### src/rtl/matmul_tile_sequencer.sv
// Tiling controller for the systolic matmul array.
// Walks M/K/N tile indices and issues one command per array pass.
module matmul_tile_sequencer #(
    parameter int SYS_ROWS    = 50,
    parameter int SYS_COLS    = 50,
    parameter int A_TILE_ROWS = 50,
    parameter int ACC_TILES   = 1,
    parameter int DIM_W       = 16
) (
    input  logic             clk,
    input  logic             rst,
    input  logic             start,
    input  logic [DIM_W-1:0] cfg_m,
    input  logic [DIM_W-1:0] cfg_k,
    input  logic [DIM_W-1:0] cfg_n,
    input  logic             cfg_order,
    output logic             busy,
    output logic             done,
    output logic             err,
    output logic             cmd_valid,
    input  logic             cmd_ready,
    output logic [DIM_W-1:0] cmd_m_idx,
    output logic [DIM_W-1:0] cmd_k_idx,
    output logic [DIM_W-1:0] cmd_n_idx,
    output logic [DIM_W-1:0] cmd_rows,
    output logic [DIM_W-1:0] cmd_kdim,
    output logic [DIM_W-1:0] cmd_cols,
    output logic             cmd_load_w,
    output logic             cmd_acc_clear,
    output logic             cmd_acc_last
);

    typedef enum logic [1:0] {S_IDLE, S_SETUP, S_ISSUE, S_DONE} state_t;

    localparam logic [DIM_W-1:0] TM = DIM_W'(A_TILE_ROWS);
    localparam logic [DIM_W-1:0] TK = DIM_W'(SYS_ROWS);
    localparam logic [DIM_W-1:0] TN = DIM_W'(SYS_COLS);
    localparam logic [DIM_W:0]   TM1 = (DIM_W+1)'(A_TILE_ROWS);
    localparam logic [DIM_W:0]   TK1 = (DIM_W+1)'(SYS_ROWS);
    localparam logic [DIM_W:0]   TN1 = (DIM_W+1)'(SYS_COLS);
    localparam logic [DIM_W:0]   ACC = (DIM_W+1)'(ACC_TILES);

    state_t           state_q;
    logic [DIM_W-1:0] m_cfg_q, k_cfg_q, n_cfg_q;
    logic             ord_q;
    logic [DIM_W-1:0] mi_q, ki_q, ni_q;
    logic [DIM_W-1:0] mi_d, ki_d, ni_d;
    logic             busy_q, done_q, err_q, valid_q;
    logic [DIM_W-1:0] rows_q, kdim_q, cols_q;
    logic             load_q, clr_q, last_q;

    logic [DIM_W:0] mt_w, kt_w, nt_w;
    logic           m_last, k_last, n_last;
    logic           dm_last, dk_last, dn_last;
    logic           cfg_bad, fire, all_last;

    // Valid extent of a tile: full size except on the ragged last tile.
    function automatic logic [DIM_W-1:0] ext(
        input logic [DIM_W-1:0] x,
        input logic [DIM_W-1:0] idx,
        input logic             is_last,
        input logic [DIM_W-1:0] t
    );
        return is_last ? (x - idx * t) : t;
    endfunction

    // Tile counts, one bit wider so the round-up add cannot overflow.
    assign mt_w = ({1'b0, m_cfg_q} + TM1 - 1'b1) / TM1;
    assign kt_w = ({1'b0, k_cfg_q} + TK1 - 1'b1) / TK1;
    assign nt_w = ({1'b0, n_cfg_q} + TN1 - 1'b1) / TN1;

    assign m_last   = ({1'b0, mi_q} == mt_w - 1'b1);
    assign k_last   = ({1'b0, ki_q} == kt_w - 1'b1);
    assign n_last   = ({1'b0, ni_q} == nt_w - 1'b1);
    assign all_last = m_last & k_last & n_last;
    assign fire     = valid_q & cmd_ready;

    assign cfg_bad = (m_cfg_q == '0) || (k_cfg_q == '0) || (n_cfg_q == '0) ||
                     (ord_q && (mt_w > ACC));

    // Next tile indices; outside ISSUE this is the first tile (0,0,0).
    always_comb begin
        mi_d = '0;
        ki_d = '0;
        ni_d = '0;
        if (state_q == S_ISSUE) begin
            mi_d = mi_q;
            ki_d = ki_q;
            ni_d = ni_q;
            if (!ord_q) begin
                if (k_last) begin
                    ki_d = '0;
                    if (m_last) begin
                        mi_d = '0;
                        ni_d = ni_q + 1'b1;
                    end else begin
                        mi_d = mi_q + 1'b1;
                    end
                end else begin
                    ki_d = ki_q + 1'b1;
                end
            end else begin
                if (m_last) begin
                    mi_d = '0;
                    if (k_last) begin
                        ki_d = '0;
                        ni_d = ni_q + 1'b1;
                    end else begin
                        ki_d = ki_q + 1'b1;
                    end
                end else begin
                    mi_d = mi_q + 1'b1;
                end
            end
        end
    end

    assign dm_last = ({1'b0, mi_d} == mt_w - 1'b1);
    assign dk_last = ({1'b0, ki_d} == kt_w - 1'b1);
    assign dn_last = ({1'b0, ni_d} == nt_w - 1'b1);

    // Control FSM; every output is registered here.
    always_ff @(posedge clk or posedge rst) begin
        if (rst) begin
            state_q <= S_IDLE;
            m_cfg_q <= '0;
            k_cfg_q <= '0;
            n_cfg_q <= '0;
            ord_q   <= 1'b0;
            mi_q    <= '0;
            ki_q    <= '0;
            ni_q    <= '0;
            busy_q  <= 1'b0;
            done_q  <= 1'b0;
            err_q   <= 1'b0;
            valid_q <= 1'b0;
            rows_q  <= '0;
            kdim_q  <= '0;
            cols_q  <= '0;
            load_q  <= 1'b0;
            clr_q   <= 1'b0;
            last_q  <= 1'b0;
        end else begin
            unique case (state_q)
                S_IDLE: begin
                    done_q <= 1'b0;
                    if (start) begin
                        m_cfg_q <= cfg_m;
                        k_cfg_q <= cfg_k;
                        n_cfg_q <= cfg_n;
                        ord_q   <= cfg_order;
                        err_q   <= 1'b0;
                        busy_q  <= 1'b1;
                        state_q <= S_SETUP;
                    end
                end
                S_SETUP, S_ISSUE: begin
                    if (state_q == S_SETUP && cfg_bad) begin
                        err_q   <= 1'b1;
                        busy_q  <= 1'b0;
                        done_q  <= 1'b1;
                        state_q <= S_DONE;
                    end else if (state_q == S_ISSUE && fire && all_last) begin
                        valid_q <= 1'b0;
                        busy_q  <= 1'b0;
                        done_q  <= 1'b1;
                        state_q <= S_DONE;
                    end else if (state_q == S_SETUP || fire) begin
                        valid_q <= 1'b1;
                        mi_q    <= mi_d;
                        ki_q    <= ki_d;
                        ni_q    <= ni_d;
                        rows_q  <= ext(m_cfg_q, mi_d, dm_last, TM);
                        kdim_q  <= ext(k_cfg_q, ki_d, dk_last, TK);
                        cols_q  <= ext(n_cfg_q, ni_d, dn_last, TN);
                        load_q  <= !ord_q || (mi_d == '0);
                        clr_q   <= (ki_d == '0);
                        last_q  <= dk_last;
                        state_q <= S_ISSUE;
                    end
                end
                S_DONE: begin
                    done_q  <= 1'b0;
                    state_q <= S_IDLE;
                end
                default: state_q <= S_IDLE;
            endcase
        end
    end

    assign busy          = busy_q;
    assign done          = done_q;
    assign err           = err_q;
    assign cmd_valid     = valid_q;
    assign cmd_m_idx     = mi_q;
    assign cmd_k_idx     = ki_q;
    assign cmd_n_idx     = ni_q;
    assign cmd_rows      = rows_q;
    assign cmd_kdim      = kdim_q;
    assign cmd_cols      = cols_q;
    assign cmd_load_w    = load_q;
    assign cmd_acc_clear = clr_q;
    assign cmd_acc_last  = last_q;

endmodule

### config.mk
export PLATFORM = asap7
export DESIGN_NAME = matmul_tile_sequencer
export DESIGN_NICKNAME = d
export VERILOG_FILES = /design/src/rtl/matmul_tile_sequencer.sv
export SDC_FILE = /design/constraint.sdc
export NUM_CORES = 1
export LEC_CHECK = 0
export ABC_AREA = 1
export BUFFER_PORTS_ARGS = -buffer_cell BUFx3_ASAP7_75t_R
export CORE_MARGIN = 1
export CORE_UTILIZATION = 47
export CORNER = TC
export DETAILED_ROUTE_END_ITERATION = 6
export PLACE_DENSITY = 0.7
export SYNTH_ARGS = -nofsm -noshare
export SYNTH_HDL_FRONTEND = slang
export SYNTH_SLANG_ARGS = --single-unit
### constraint.sdc
# times in ps, capacitances in fF
create_clock -name clk -period 2360 [get_ports clk]
set_clock_uncertainty 20 [all_clocks]
set_input_delay 118 -clock clk [delete_from_list [all_inputs] [get_ports clk]]
set_output_delay 118 -clock clk [all_outputs]
set_load 0.5 [all_outputs]
# After elaboration in Yosys (flattened, before gate mapping)
# Cells that the tools add are included.
# totals
register_bits	154
latchBits	0
mem_bits_rw	0
mem_bits_ro	0
input_bits	53
word_cells	118
mem_count	0
# classes
addsub	15
mul	3
div_mod_pow	3
order_cmp	1
eq_ne	13
shifts	0
n_mux	34
bitwise	5
reduce_logical	26
# ops
op	n
$mux W16	17
$eq A16 B17 Y1	6
$sub A17 B1 Y17 const B	6
$logic_not A16 Y1	5
$add A16 B6 Y17 const B	3
$div A17 B6 Y17 const B	3
$add A16 B1 Y16 const B	3
$mul A16 B5 Y15 const B	3
$sub A16 B16 Y16	3
$gt A17 B1 Y1 const B	1
$mux W1	9
$reduce_and A3 Y1	3
$mux W2	4
$pmux W1 S2	3
$pmux W2 S3	1
$logic_or A1 B1 Y1	5
$eq A2 B2 Y1 const B	2
$logic_and A1 B1 Y1	4
$ne A2 B2 Y1 const B	2
$ne A4 B4 Y1 const B	1
$reduce_and A2 Y1	2
$reduce_and A4 Y1	1
$reduce_bool A2 Y1	2
$reduce_or A2 Y1	2
6 further kinds	9

# Longest topological paths before layout
# Gate-level depths: netlist of run 1.
# depth
ltp_word	12
depth_mapped	84

# Worst setup path before layout of run 1
# OpenSTA, ideal clock, no wires.
# synth_timing
path_type	flip-flop to flip-flop
startpoint	reg m_cfg_q[0]
endpoint	reg kdim_q[14] (netlist: cmd_kdim[14])
setup_time_ps	23.0
t_arrival_ps	1994.5
required_time_ps	2317.0
slack_ps	322.4
stages_incl_launch_ff	76
path_cell_list	DFFASRHQNx1 -> NOR2x1 -> AND2x2 -> AOI21x1 -> NOR2x1 -> NAND2x1 -> INVx1 -> NOR2x1 -> NOR2x1 -> AOI21x1 -> NOR2x1 -> INVx1 -> AO21x1 -> BUFx2 -> INVx2 -> AND3x1 -> AOI21x1 -> NOR2x1 -> (+40 left out) -> INVx2 -> NOR2x1 -> INVx1 -> XOR2x2 -> FAx1 -> FAx1 -> XOR2x2 -> XOR2x2 -> OR3x1 -> AO21x1 -> AOI21x1 -> OAI22x1 -> AOI21x1 -> NOR2x1 -> OAI21x1 -> AOI21x1 -> AND2x2 -> OAI21x1
# synth_between
elab_chain_len	11
elab_cells_between_ends	25
classes_between	add/sub (4); mul (1); div (1); order compare (1); eq/ne (2); mux (4); bitwise (4); reduce/logical (8)
# synth_rtl
element	line	source
start: declaration	44	logic [DIM_W-1:0] m_cfg_q, k_cfg_q, n_cfg_q;
start signal: assignment	148	m_cfg_q <= cfg_m;
$add A16 B6 Y17	68	assign mt_w = ({1'b0, m_cfg_q} + TM1 - 1'b1) / TM1;
$sub A17 B1 Y17	68	
$div A17 B6 Y17	68	
$sub A17 B1 Y17	72	assign m_last = ({1'b0, mi_q} == mt_w - 1'b1);
$eq A16 B17 Y1	72	
$mux W16	103	if (m_last) begin
$mux W16	90	if (!ord_q) begin
$mux W16	86	if (state_q == S_ISSUE) begin
$mul A16 B5 Y15	64	return is_last ? (x - idx * t) : t;
$sub A16 B16 Y16	64	
$mux W16	64	
end signal: assignment	174	kdim_q <= ext(k_cfg_q, ki_d, dk_last, TK);
end: declaration	49	logic [DIM_W-1:0] rows_q, kdim_q, cols_q;
# Parallel ways exist; a longest one is shown, timed or not.
# A chain may end at the register's enable or synchronous reset.

# Worst setup path in the final report of run 1
# layout_timing
startpoint	reg m_cfg_q[1]
endpoint	reg kdim_q[14] (netlist: cmd_kdim[14])
# Same word-level chain as after synthesis.

==> results of run 1 <==
## final cells by class
class | count | area share
multi-input combinational | 2124 | 0.695
clock inverter | 6 | 0.00146
clock buffer | 25 | 0.0200
timing repair buffer | 145 | 0.0375
tie | 154 | 0.0198
inverter | 493 | 0.0643
sequential | 127 | 0.142
tap | 238 | 0.0204
## stage by stage
stage               hold slack [ps]  cell area [um^2]   util  std cells  worst slack [ps]
floorplan                      36.1               320      -       2995               322
global placement               38.2               331  0.502       3275               133
CTS                            27.5               339  0.513       3306              60.1
global route                   27.9               339  0.514       3312              12.3
detailed placement             38.7               331  0.502       3275              68.9
finish                         34.6               339  0.514       3312               113
## what timing repair did
item                                    CTS  global route
gates resized for setup                   0             4
endpoints found under the hold margin     0             0
setup buffers                             0             6
endpoints found under the setup margin    0             1
## registers in the layout, indices dropped and copies added (netlist names), 2 cells and up
signal and flops:
cmd_m_idx 16, k_cfg_q 16, n_cfg_q 16, cmd_k_idx 16, cmd_n_idx 16, cmd_kdim 7
state_q 2, cmd_cols 7, cmd_rows 7, m_cfg_q 16
## per-layer routing
layer / vias up / track usage / routed length [um] / share of wire
M7: - / 0 / 0 / 0
M6: 0 / 0 / 0 / 0
M5: 0 / 0.0222 / 165 / 0.024
M4: 146 / 0.0256 / 606 / 0.087
M3: 1144 / 0.236 / 3580 / 0.51
M2: 13100 / 0.250 / 2620 / 0.38
M1: 9230 / - / - / -
## kinds of logic after synthesis
group	count (synthesis)	synth area share
flops	127	0.154
other cells	2	0.000279
compound gates	685	0.244
fa+ha+maj	33	0.0203
xor+xnor	248	0.127
simple gates	1158	0.361
buf+inv	590	0.0939
## path summary, 6_finish.rpt
path,start,end,slack (ps),depth (start not counted)
max in group asynchronous,rst,cmd_cols[1]$_DFFE_PP0P_,2094,3
worst max-delay path,m_cfg_q[1]$_DFFE_PP0P_,cmd_kdim[14]$_DFFE_PP0P_,113,77
worst min register to register,cmd_rows[5]$_DFFE_PP0P_,cmd_rows[5]$_DFFE_PP0P_,39,1
worst min-delay path,cfg_m[13],m_cfg_q[13]$_DFFE_PP0P_,35,2
worst max register to register,m_cfg_q[1]$_DFFE_PP0P_,cmd_kdim[14]$_DFFE_PP0P_,113,77
min in group asynchronous,rst,k_cfg_q[11]$_DFFE_PP0P_,51,2
## critical path, delay by kind of cell, from the launching register on
kind                     cells  cell delay [ps]
AND/OR/NAND/NOR             39             1073
AO/OA/AOI/OAI               24              596
buffers and inverters        9              210
XOR/XNOR                     4              152
flip-flops                   1               81
adder cells (fa/ha/maj)      1               69
## Yosys cell counts (all sizes together)
master / n
TIEHI: 1
AO21: 161
DFFASRHQN: 127
AOI21: 209
AND3: 71
OA22: 1
OA21: 25
NAND2: 381
OR3: 33
OAI22: 4
XOR2: 221
TIELO: 1
NOR3: 50
AO32: 1
AOI22: 20
AND2: 92
OR2: 10
OA211: 6
INV: 493
AOI211: 10
OR4: 7
MAJ: 5
AO22: 7
FA: 28
AND5: 10
NAND3: 75
BUF: 97
AND4: 10
NOR2: 411
AO221: 2
OAI21: 239
OR5: 8
XNOR2: 27
==> out/results.tsv, run 1 <==
stage	metric	value	unit
run_status	status	completed	
die	initial_core_util	0.474	
drt	vias_per_cell	7.12	
timing	fin_crit	2247	ps
drt	wire_per_inst	2.11	um
global_routing	grt_pass1_vias	22000	
cts	clkLatencyLatePin	83	ps
drt	antenna_left	0	
synth	yosysWarningCount	1	
setup_path	slowest_stage	DFFASRHQNx1	
timing	period_share	0.952	
hold_path	min_path_type	input port to flop	
setup_path	slowest_delay	81	ps
cts	cts_tree	done	
layout	layout_common_cells	480 x INVx1, 396 x NOR2x1, 369 x NAND2x1	
placed_design	gp_congestion	0.607	
drt	drt_iter0_drc	367	
die	io_pins	156	
synth	yosys.area.top_type	DFFASRHQNx1	
cts	numClockSinks	127	
synth	syn-cell-area	313	um^2
setup_path	crit_required	2399	ps
setup_path	cp_common_cell	AOI21x1	
layout	syn_to_final_growth	8.37	%
drt	drt-total-wl	6970	um
timing	worst_slew_pin_slew	274	ps
cts	cts-buffers-inserted	17	
synth	synth_area_leaders	DFFASRHQNx1 15%, XOR2x2 11%, NOR2x1 11%	
layout	multiInputGateArea	236	um^2
synth	synthCells	2843	
setup_path	path_class	flop to flop	
die	rows	95	
die	dieHeight	27.8	um
timing	relSlewSlack	0.143	
layout	fillers	3580	
drt	drt_pass1_iterations	4	
timing	timing.fmax	445	MHz
synth	ys_seq_elements	127	
timing	setup_viol	0	
layout	seqCellArea	48.1	um^2
cts	ctsHoldBuffers	0	
die	floorplan.core_area	661	um^2
cts	clk_pin_slew	13	ps
die	die_area	774	um^2
die	die_w	27.8	um
run	maxCapViolations	0	
drt	via_count	23600	
placed_design	place_hpwl	5800	um
global_routing	grt_max_degree	88	
synth	synth_top_area_frac	0.154	
timing	slew_viol_final	0	
layout	n_antenna_cell	0	
global_routing	grt_pass1_wl	11100	um
synth	avgSynthCellArea	0.110	um^2
placed_design	io_buffers	128	
setup_path	startpoint_type	flop	
timing	finalHoldViolations	0	
synth	ys_seq_area_frac	0.154	
drt	drc	0	
setup_path	endpoint_kind	flop	
cts	root_buffer	BUFx8	
setup_path	path_max_fanout	12	
layout	final_common_cell	INVx1	
setup_path	cp.arrival	2286	ps
synth	yosysUniqueCellTypes	46	
global_routing	gr-total-overflow	0	
global_routing	grt.total_usage	0.110	
cts	cts_buffer_depth	2	
timing	rsz0062_at_grt	no	
cts	htree_levels	4	
layout	drive_gt1_frac	0.198	
timing	fin_tns_setup	0	ps
layout	fin_nets	3143	
Power of run 1 is left out: the tool's default activity adds up to more than one toggle a clock period on the data nets, which glitch-free logic cannot reach.
==> run 2, diff against run 1 <==
PLACE_DENSITY = 0.66   (was 0.7)
==> run 2 against run 1 <==
Effect of this change: die area unchanged; routed wire length is 2.1% higher; first-iteration DRC count down 15%.
==> out/results.tsv, run 2 (same netlist as run 1, synthesis figures left out) <==
stage	metric	value	unit	change
setup_path	crit_required	2400	ps	about the same
setup_path	path_max_fanout	12		unchanged
hold_path	min_path_type	input port to flop		
layout	syn_to_final_growth	8.50	%	
setup_path	cp_common_cell	AOI21x1		
timing	slew_viol_final	0		unchanged
layout	drive_gt1_frac	0.201		+0.00312
run_status	status	completed		
timing	relSlewSlack	0.276		+0.133
timing	setup_viol	0		unchanged
cts	htree_levels	4		unchanged
drt	via_count	23500		-0.50%
setup_path	startpoint_type	flop		
cts	root_buffer	BUFx8		
cts	clk_pin_slew	15	ps	about the same
global_routing	m2_usage	0.256		+0.00648
timing	fin_crit	2240	ps	-6.98 ps
global_routing	gr-total-overflow	0		unchanged
die	rows	95		unchanged
setup_path	cp.arrival	2280	ps	-6 ps
die	dieHeight	27.8	um	unchanged
layout	fillers	3634		+1.5%
drt	drt-total-wl	7120	um	+2.1%
timing	setup_ws	120	ps	+6.98 ps
die	die_w	27.8	um	unchanged
global_routing	grt_pass1_wl	11300	um	+2.1%
die	io_pins	156		unchanged
cts	cts_tree	done		
global_routing	grt_max_degree	80		-9.1%
global_routing	grt.total_usage	0.113		+0.00279
timing	fin_tns_setup	0	ps	unchanged
layout	final_common_cell	INVx1		
placed_design	place_hpwl	5920	um	+2.0%
cts	ctsHoldBuffers	0		unchanged
layout	post-route-util	0.514		+0.000596
global_routing	grt.busiest_layer	M2		
die	floorplan.core_area	661	um^2	unchanged
layout	fin_nets	3154		+0.35%
timing	period_share	0.949		-0.00296
global_routing	grt_util_m3	0.239		+0.00284
drt	drc	0		unchanged
die	initial_core_util	0.474		unchanged
drt	vias_per_cell	7.06		-0.86%
setup_path	endpoint_kind	flop		
setup_path	slowest_delay	76	ps	-5 ps
run	maxCapViolations	0		unchanged
drt	wire_per_inst	2.14	um	+1.7%
drt	antenna_left	0		unchanged
timing	finalHoldViolations	0		unchanged
layout	layout_common_cells	480 x INVx1, 397 x NOR2x1, 368 x NAND2x1		
placed_design	gp_congestion	0.614		+1.2%
cts	clkLatencyLatePin	87	ps	+4 ps
drt	drt_pass1_iterations	4		unchanged
global_routing	m4_usage	0.0330		+0.00742
setup_path	slowest_stage	DFFASRHQNx1		
timing	whs	31.5	ps	-3.14 ps
cts	cts_buffer_depth	2		unchanged
placed_design	pre_cts_slack	20.0	ps	-48.9 ps
placed_design	io_buffers	128		unchanged
timing	timing.fmax	446	MHz	+0.31%
setup_path	path_class	flop to flop		
layout	n_antenna_cell	0		unchanged
timing	rsz0062_at_grt	no		
global_routing	grt_pass1_vias	22200		+1.1%
die	die_area	774	um^2	unchanged
timing	worst_slew_pin_slew	232	ps	-42.6 ps
cts	cts-buffers-inserted	17		unchanged
cts	numClockSinks	127		unchanged
drt	drt_iter0_drc	313		-15%
-- run 2: critical path, delay by kind of cell (launching register included) --
kind	cells	cell delay [ps]
buffers and inverters	9	226
AO/OA/AOI/OAI	26	626
XOR/XNOR	4	154
AND/OR/NAND/NOR	37	1018
adder cells (fa/ha/maj)	1	68
flip-flops	1	76
-- run 2: layout make-up --
class / count / area, um^2 / area share
Clock buffer: 20 / 5.66 / 0.0166
Clock inverter: 12 / 1.05 / 0.00309
Inverter: 493 / 21.8 / 0.0643
Multi-Input combinational cell: 2124 / 236 / 0.694
Sequential cell: 127 / 48.1 / 0.142
Tap cell: 238 / 6.94 / 0.0204
Tie cell: 154 / 6.74 / 0.0198
Timing Repair Buffer: 156 / 13.7 / 0.0403
-- run 2: path summary, 6_finish.rpt --
kind / start / end / slack (ps) / cells past startpoint
worst max-delay path: m_cfg_q[1]$_DFFE_PP0P_ / cmd_kdim[14]$_DFFE_PP0P_ / 120 / 77
worst min-delay path: cfg_k[0] / k_cfg_q[0]$_DFFE_PP0P_ / 31 / 2
worst max register to register: m_cfg_q[1]$_DFFE_PP0P_ / cmd_kdim[14]$_DFFE_PP0P_ / 120 / 77
worst min register to register: cmd_rows[5]$_DFFE_PP0P_ / cmd_rows[5]$_DFFE_PP0P_ / 39 / 1
max in group asynchronous: rst / n_cfg_q[2]$_DFFE_PP0P_ / 2090 / 3
min in group asynchronous: rst / k_cfg_q[12]$_DFFE_PP0P_ / 52 / 2
-- run 2: per-stage QoR --
| step | instances | cell area, um^2 |
|---|---|---|
| after floorplan | 2995 | 320 |
| after CTS | 3308 | 338 |
| after global placement | 3276 | 332 |
| after detailed placement | 3276 | 332 |
| after global routing | 3324 | 340 |
| final | 3324 | 340 |
-- run 2: what timing repair did --
action	in CTS	in global routing
gates resized for setup	0	4
setup endpoints to repair	0	3
setup buffers	0	16
-- run 2: routing by layer --
metal	routed length, um	up-vias
M3	3630	1054
M6	0	0
M5	152	0
M2	2700	13000
M7	0	-
M4	634	132
M1	-	9253
Power of run 2 is left out for the same reason.
==> run 3, diff against run 2 <==
CTS_BUF_LIST = BUFx8_ASAP7_75t_R   (was unset)
==> run 3 against run 2 <==
Effect of this change: clock-buffer cell count is 3 lower; cell count stayed put; non-clock buffer count did not move; core utilization is 0.38 points lower; cell area is 0.75% lower; first-iteration DRC count increased by 7.0%; hold slack gained 7.1 ps; critical path depth did not move; routed wire length is 0.14% lower; critical path type unchanged; highest routed layer unchanged.
==> out/results.tsv, run 3 (same netlist as run 1, synthesis figures left out) <==
stage	metric	value	unit	change
cts	htree_levels	4		unchanged
die	dieHeight	27.8	um	unchanged
global_routing	grt_util_m3	0.239		about the same
global_routing	grt.busiest_layer	M2		
setup_path	endpoint	cmd_kdim[14]$_DFFE_PP0P_		
drt	antenna_left	0		unchanged
drt	drt-total-wl	7110	um	-0.14%
drt	m3_length	3630	um	about the same
setup_path	cp.arrival	2268	ps	-12 ps
die	floorplan.core_area	661	um^2	unchanged
drt	drt_iter0_drc	335		+7.0%
setup_path	timing.rr.start	m_cfg_q[1]$_DFFE_PP0P_		
cts	cts_buffer_depth	2		unchanged
setup_path	path_class	flop to flop		
placed_design	gp_congestion	0.614		unchanged
setup_path	crit_required	2389	ps	-11 ps
timing	worst_slew_pin_slew	232	ps	+0.449 ps
cts	cts-buffers-inserted	17		unchanged
run	maxCapViolations	0		unchanged
setup_path	path_max_fanout	12		unchanged
global_routing	m4_usage	0.0327		-0.000251
setup_path	crit_path_start	m_cfg_q[1]$_DFFE_PP0P_		
drt	drc	0		unchanged
setup_path	endpoint_kind	flop		
setup_path	reg2reg_to	cmd_kdim[14]$_DFFE_PP0P_		
placed_design	place_inst	3276		unchanged
timing	period_share	0.949		about the same
layout	n_antenna_cell	0		unchanged
layout	final_cells	3324		unchanged
timing	timing.fmax	447	MHz	about the same
drt	vias_per_cell	7.06		about the same
cts	clkLatencyLatePin	70	ps	-17 ps
setup_path	startpoint_type	flop		
drt	m2Wirelength	2670	um	-1.1%
layout	drive_gt1_frac	0.200		-0.000648
cts	clk_pin_slew	18	ps	+3 ps
placed_design	io_buffers	128		unchanged
layout	fillers	3655		+0.58%
timing	slew_viol_final	0		unchanged
global_routing	gr-total-overflow	0		unchanged
layout	final_common_cell	INVx1		
timing	fin_crit	2240	ps	-0.180 ps
timing	fin_tns_setup	0	ps	unchanged
drt	wire_per_inst	2.14	um	-0.14%
timing	rsz0062_at_grt	no		
die	initial_core_util	0.474		unchanged
timing	setup_viol	0		unchanged
global_routing	grt_max_degree	80		unchanged
run_status	status	completed		
layout	fin_nets	3154		unchanged
placed_design	place_hpwl	5920	um	unchanged
hold_path	min_path_type	flop to flop		
cts	cts_tree	done		
timing	relSlewSlack	0.275		-0.00140
drt	wl_m4	651	um	+2.7%
die	rows	95		unchanged
timing	whs	38.6	ps	+7.11 ps
setup_path	cp_common_cell	AOI21x1		
die	die_area	774	um^2	unchanged
setup_path	slowest_delay	77	ps	about the same
global_routing	grt_pass1_vias	22200		-0.023%
cts	numClockSinks	127		unchanged
cts	root_buffer	BUFx8		
setup_path	reg2reg_depth	77		unchanged
drt	via_count	23500		+0.051%
layout	layout_common_cells	482 x INVx1, 397 x NOR2x1, 368 x NAND2x1		
setup_path	reg2reg_slack	120	ps	about the same
global_routing	grt.total_usage	0.113		about the same
layout	syn_to_final_growth	7.69	%	
global_routing	m2_usage	0.256		-0.000742
setup_path	slowest_stage	DFFASRHQNx1		
die	die_w	27.8	um	unchanged
timing	finalHoldViolations	0		unchanged
global_routing	grt_pass1_wl	11300	um	about the same
drt	drt_pass1_iterations	4		unchanged
die	io_pins	156		unchanged
run 3: worst min-delay path by stage:
stage                                       start                      end  slack [ps]  cells past startpoint
final                     cmd_rows[5]$_DFFE_PP0P_  cmd_rows[5]$_DFFE_PP0P_          39                      1
after floorplan            cmd_load_w$_DFFE_PP0P_   cmd_load_w$_DFFE_PP0P_          36                      1
after global placement    cmd_kdim[5]$_DFFE_PP0P_  cmd_kdim[5]$_DFFE_PP0P_          38                      1
after CTS                 cmd_rows[5]$_DFFE_PP0P_  cmd_rows[5]$_DFFE_PP0P_          38                      1
after detailed placement  cmd_rows[5]$_DFFE_PP0P_  cmd_rows[5]$_DFFE_PP0P_          38                      1
after global routing                     cfg_m[8]   m_cfg_q[8]$_DFFE_PP0P_          39                      2
run 3: cell type report:
cell class	instances	area [um^2]	share of cell area
tie	154	6.74	0.0200
inverter	493	21.8	0.0647
multi-input combinational	2124	236	0.699
clock inverter	15	1.20	0.00354
sequential	127	48.1	0.143
timing repair buffer	156	13.7	0.0406
clock buffer	17	2.97	0.00882
tap	238	6.94	0.0206
run 3: routing by layer:
| layer | part of all wire | vias to the layer above |
|---|---|---|
| M5 | 0.022 | 0 |
| M7 | 0 | - |
| M3 | 0.51 | 1048 |
| M4 | 0.092 | 131 |
| M1 | - | 9253 |
| M2 | 0.38 | 13000 |
| M6 | 0 | 0 |
run 3: critical path, delay by kind of cell (launching register included):
kind                       cells  cell delay (ps)
buffers and inverters          9              227
and+or+nand+nor               37             1018
adders and majority gates      1               69
xor gates and xnor gates       4              154
DFF                            1               77
AOI/OAI and AO/OA             26              625
run 3: repair_timing:
| action | CTS | global route |
|---|---|---|
| setup buffers | 0 | 16 |
| gates resized for setup | 0 | 4 |
| hold buffers | 0 | 0 |
| endpoints found under the setup margin | 0 | 3 |
run 3: per-stage QoR:
stage	setup WS, ps	utilization	instance area [um^2]
final	120	0.511	337
after global routing	7.71	0.511	337
after CTS	14.8	0.508	336
after detailed placement	20.0	0.502	332
after global placement	49.8	0.502	332
after floorplan	322	-	320
Power of run 3 is left out for the same reason.
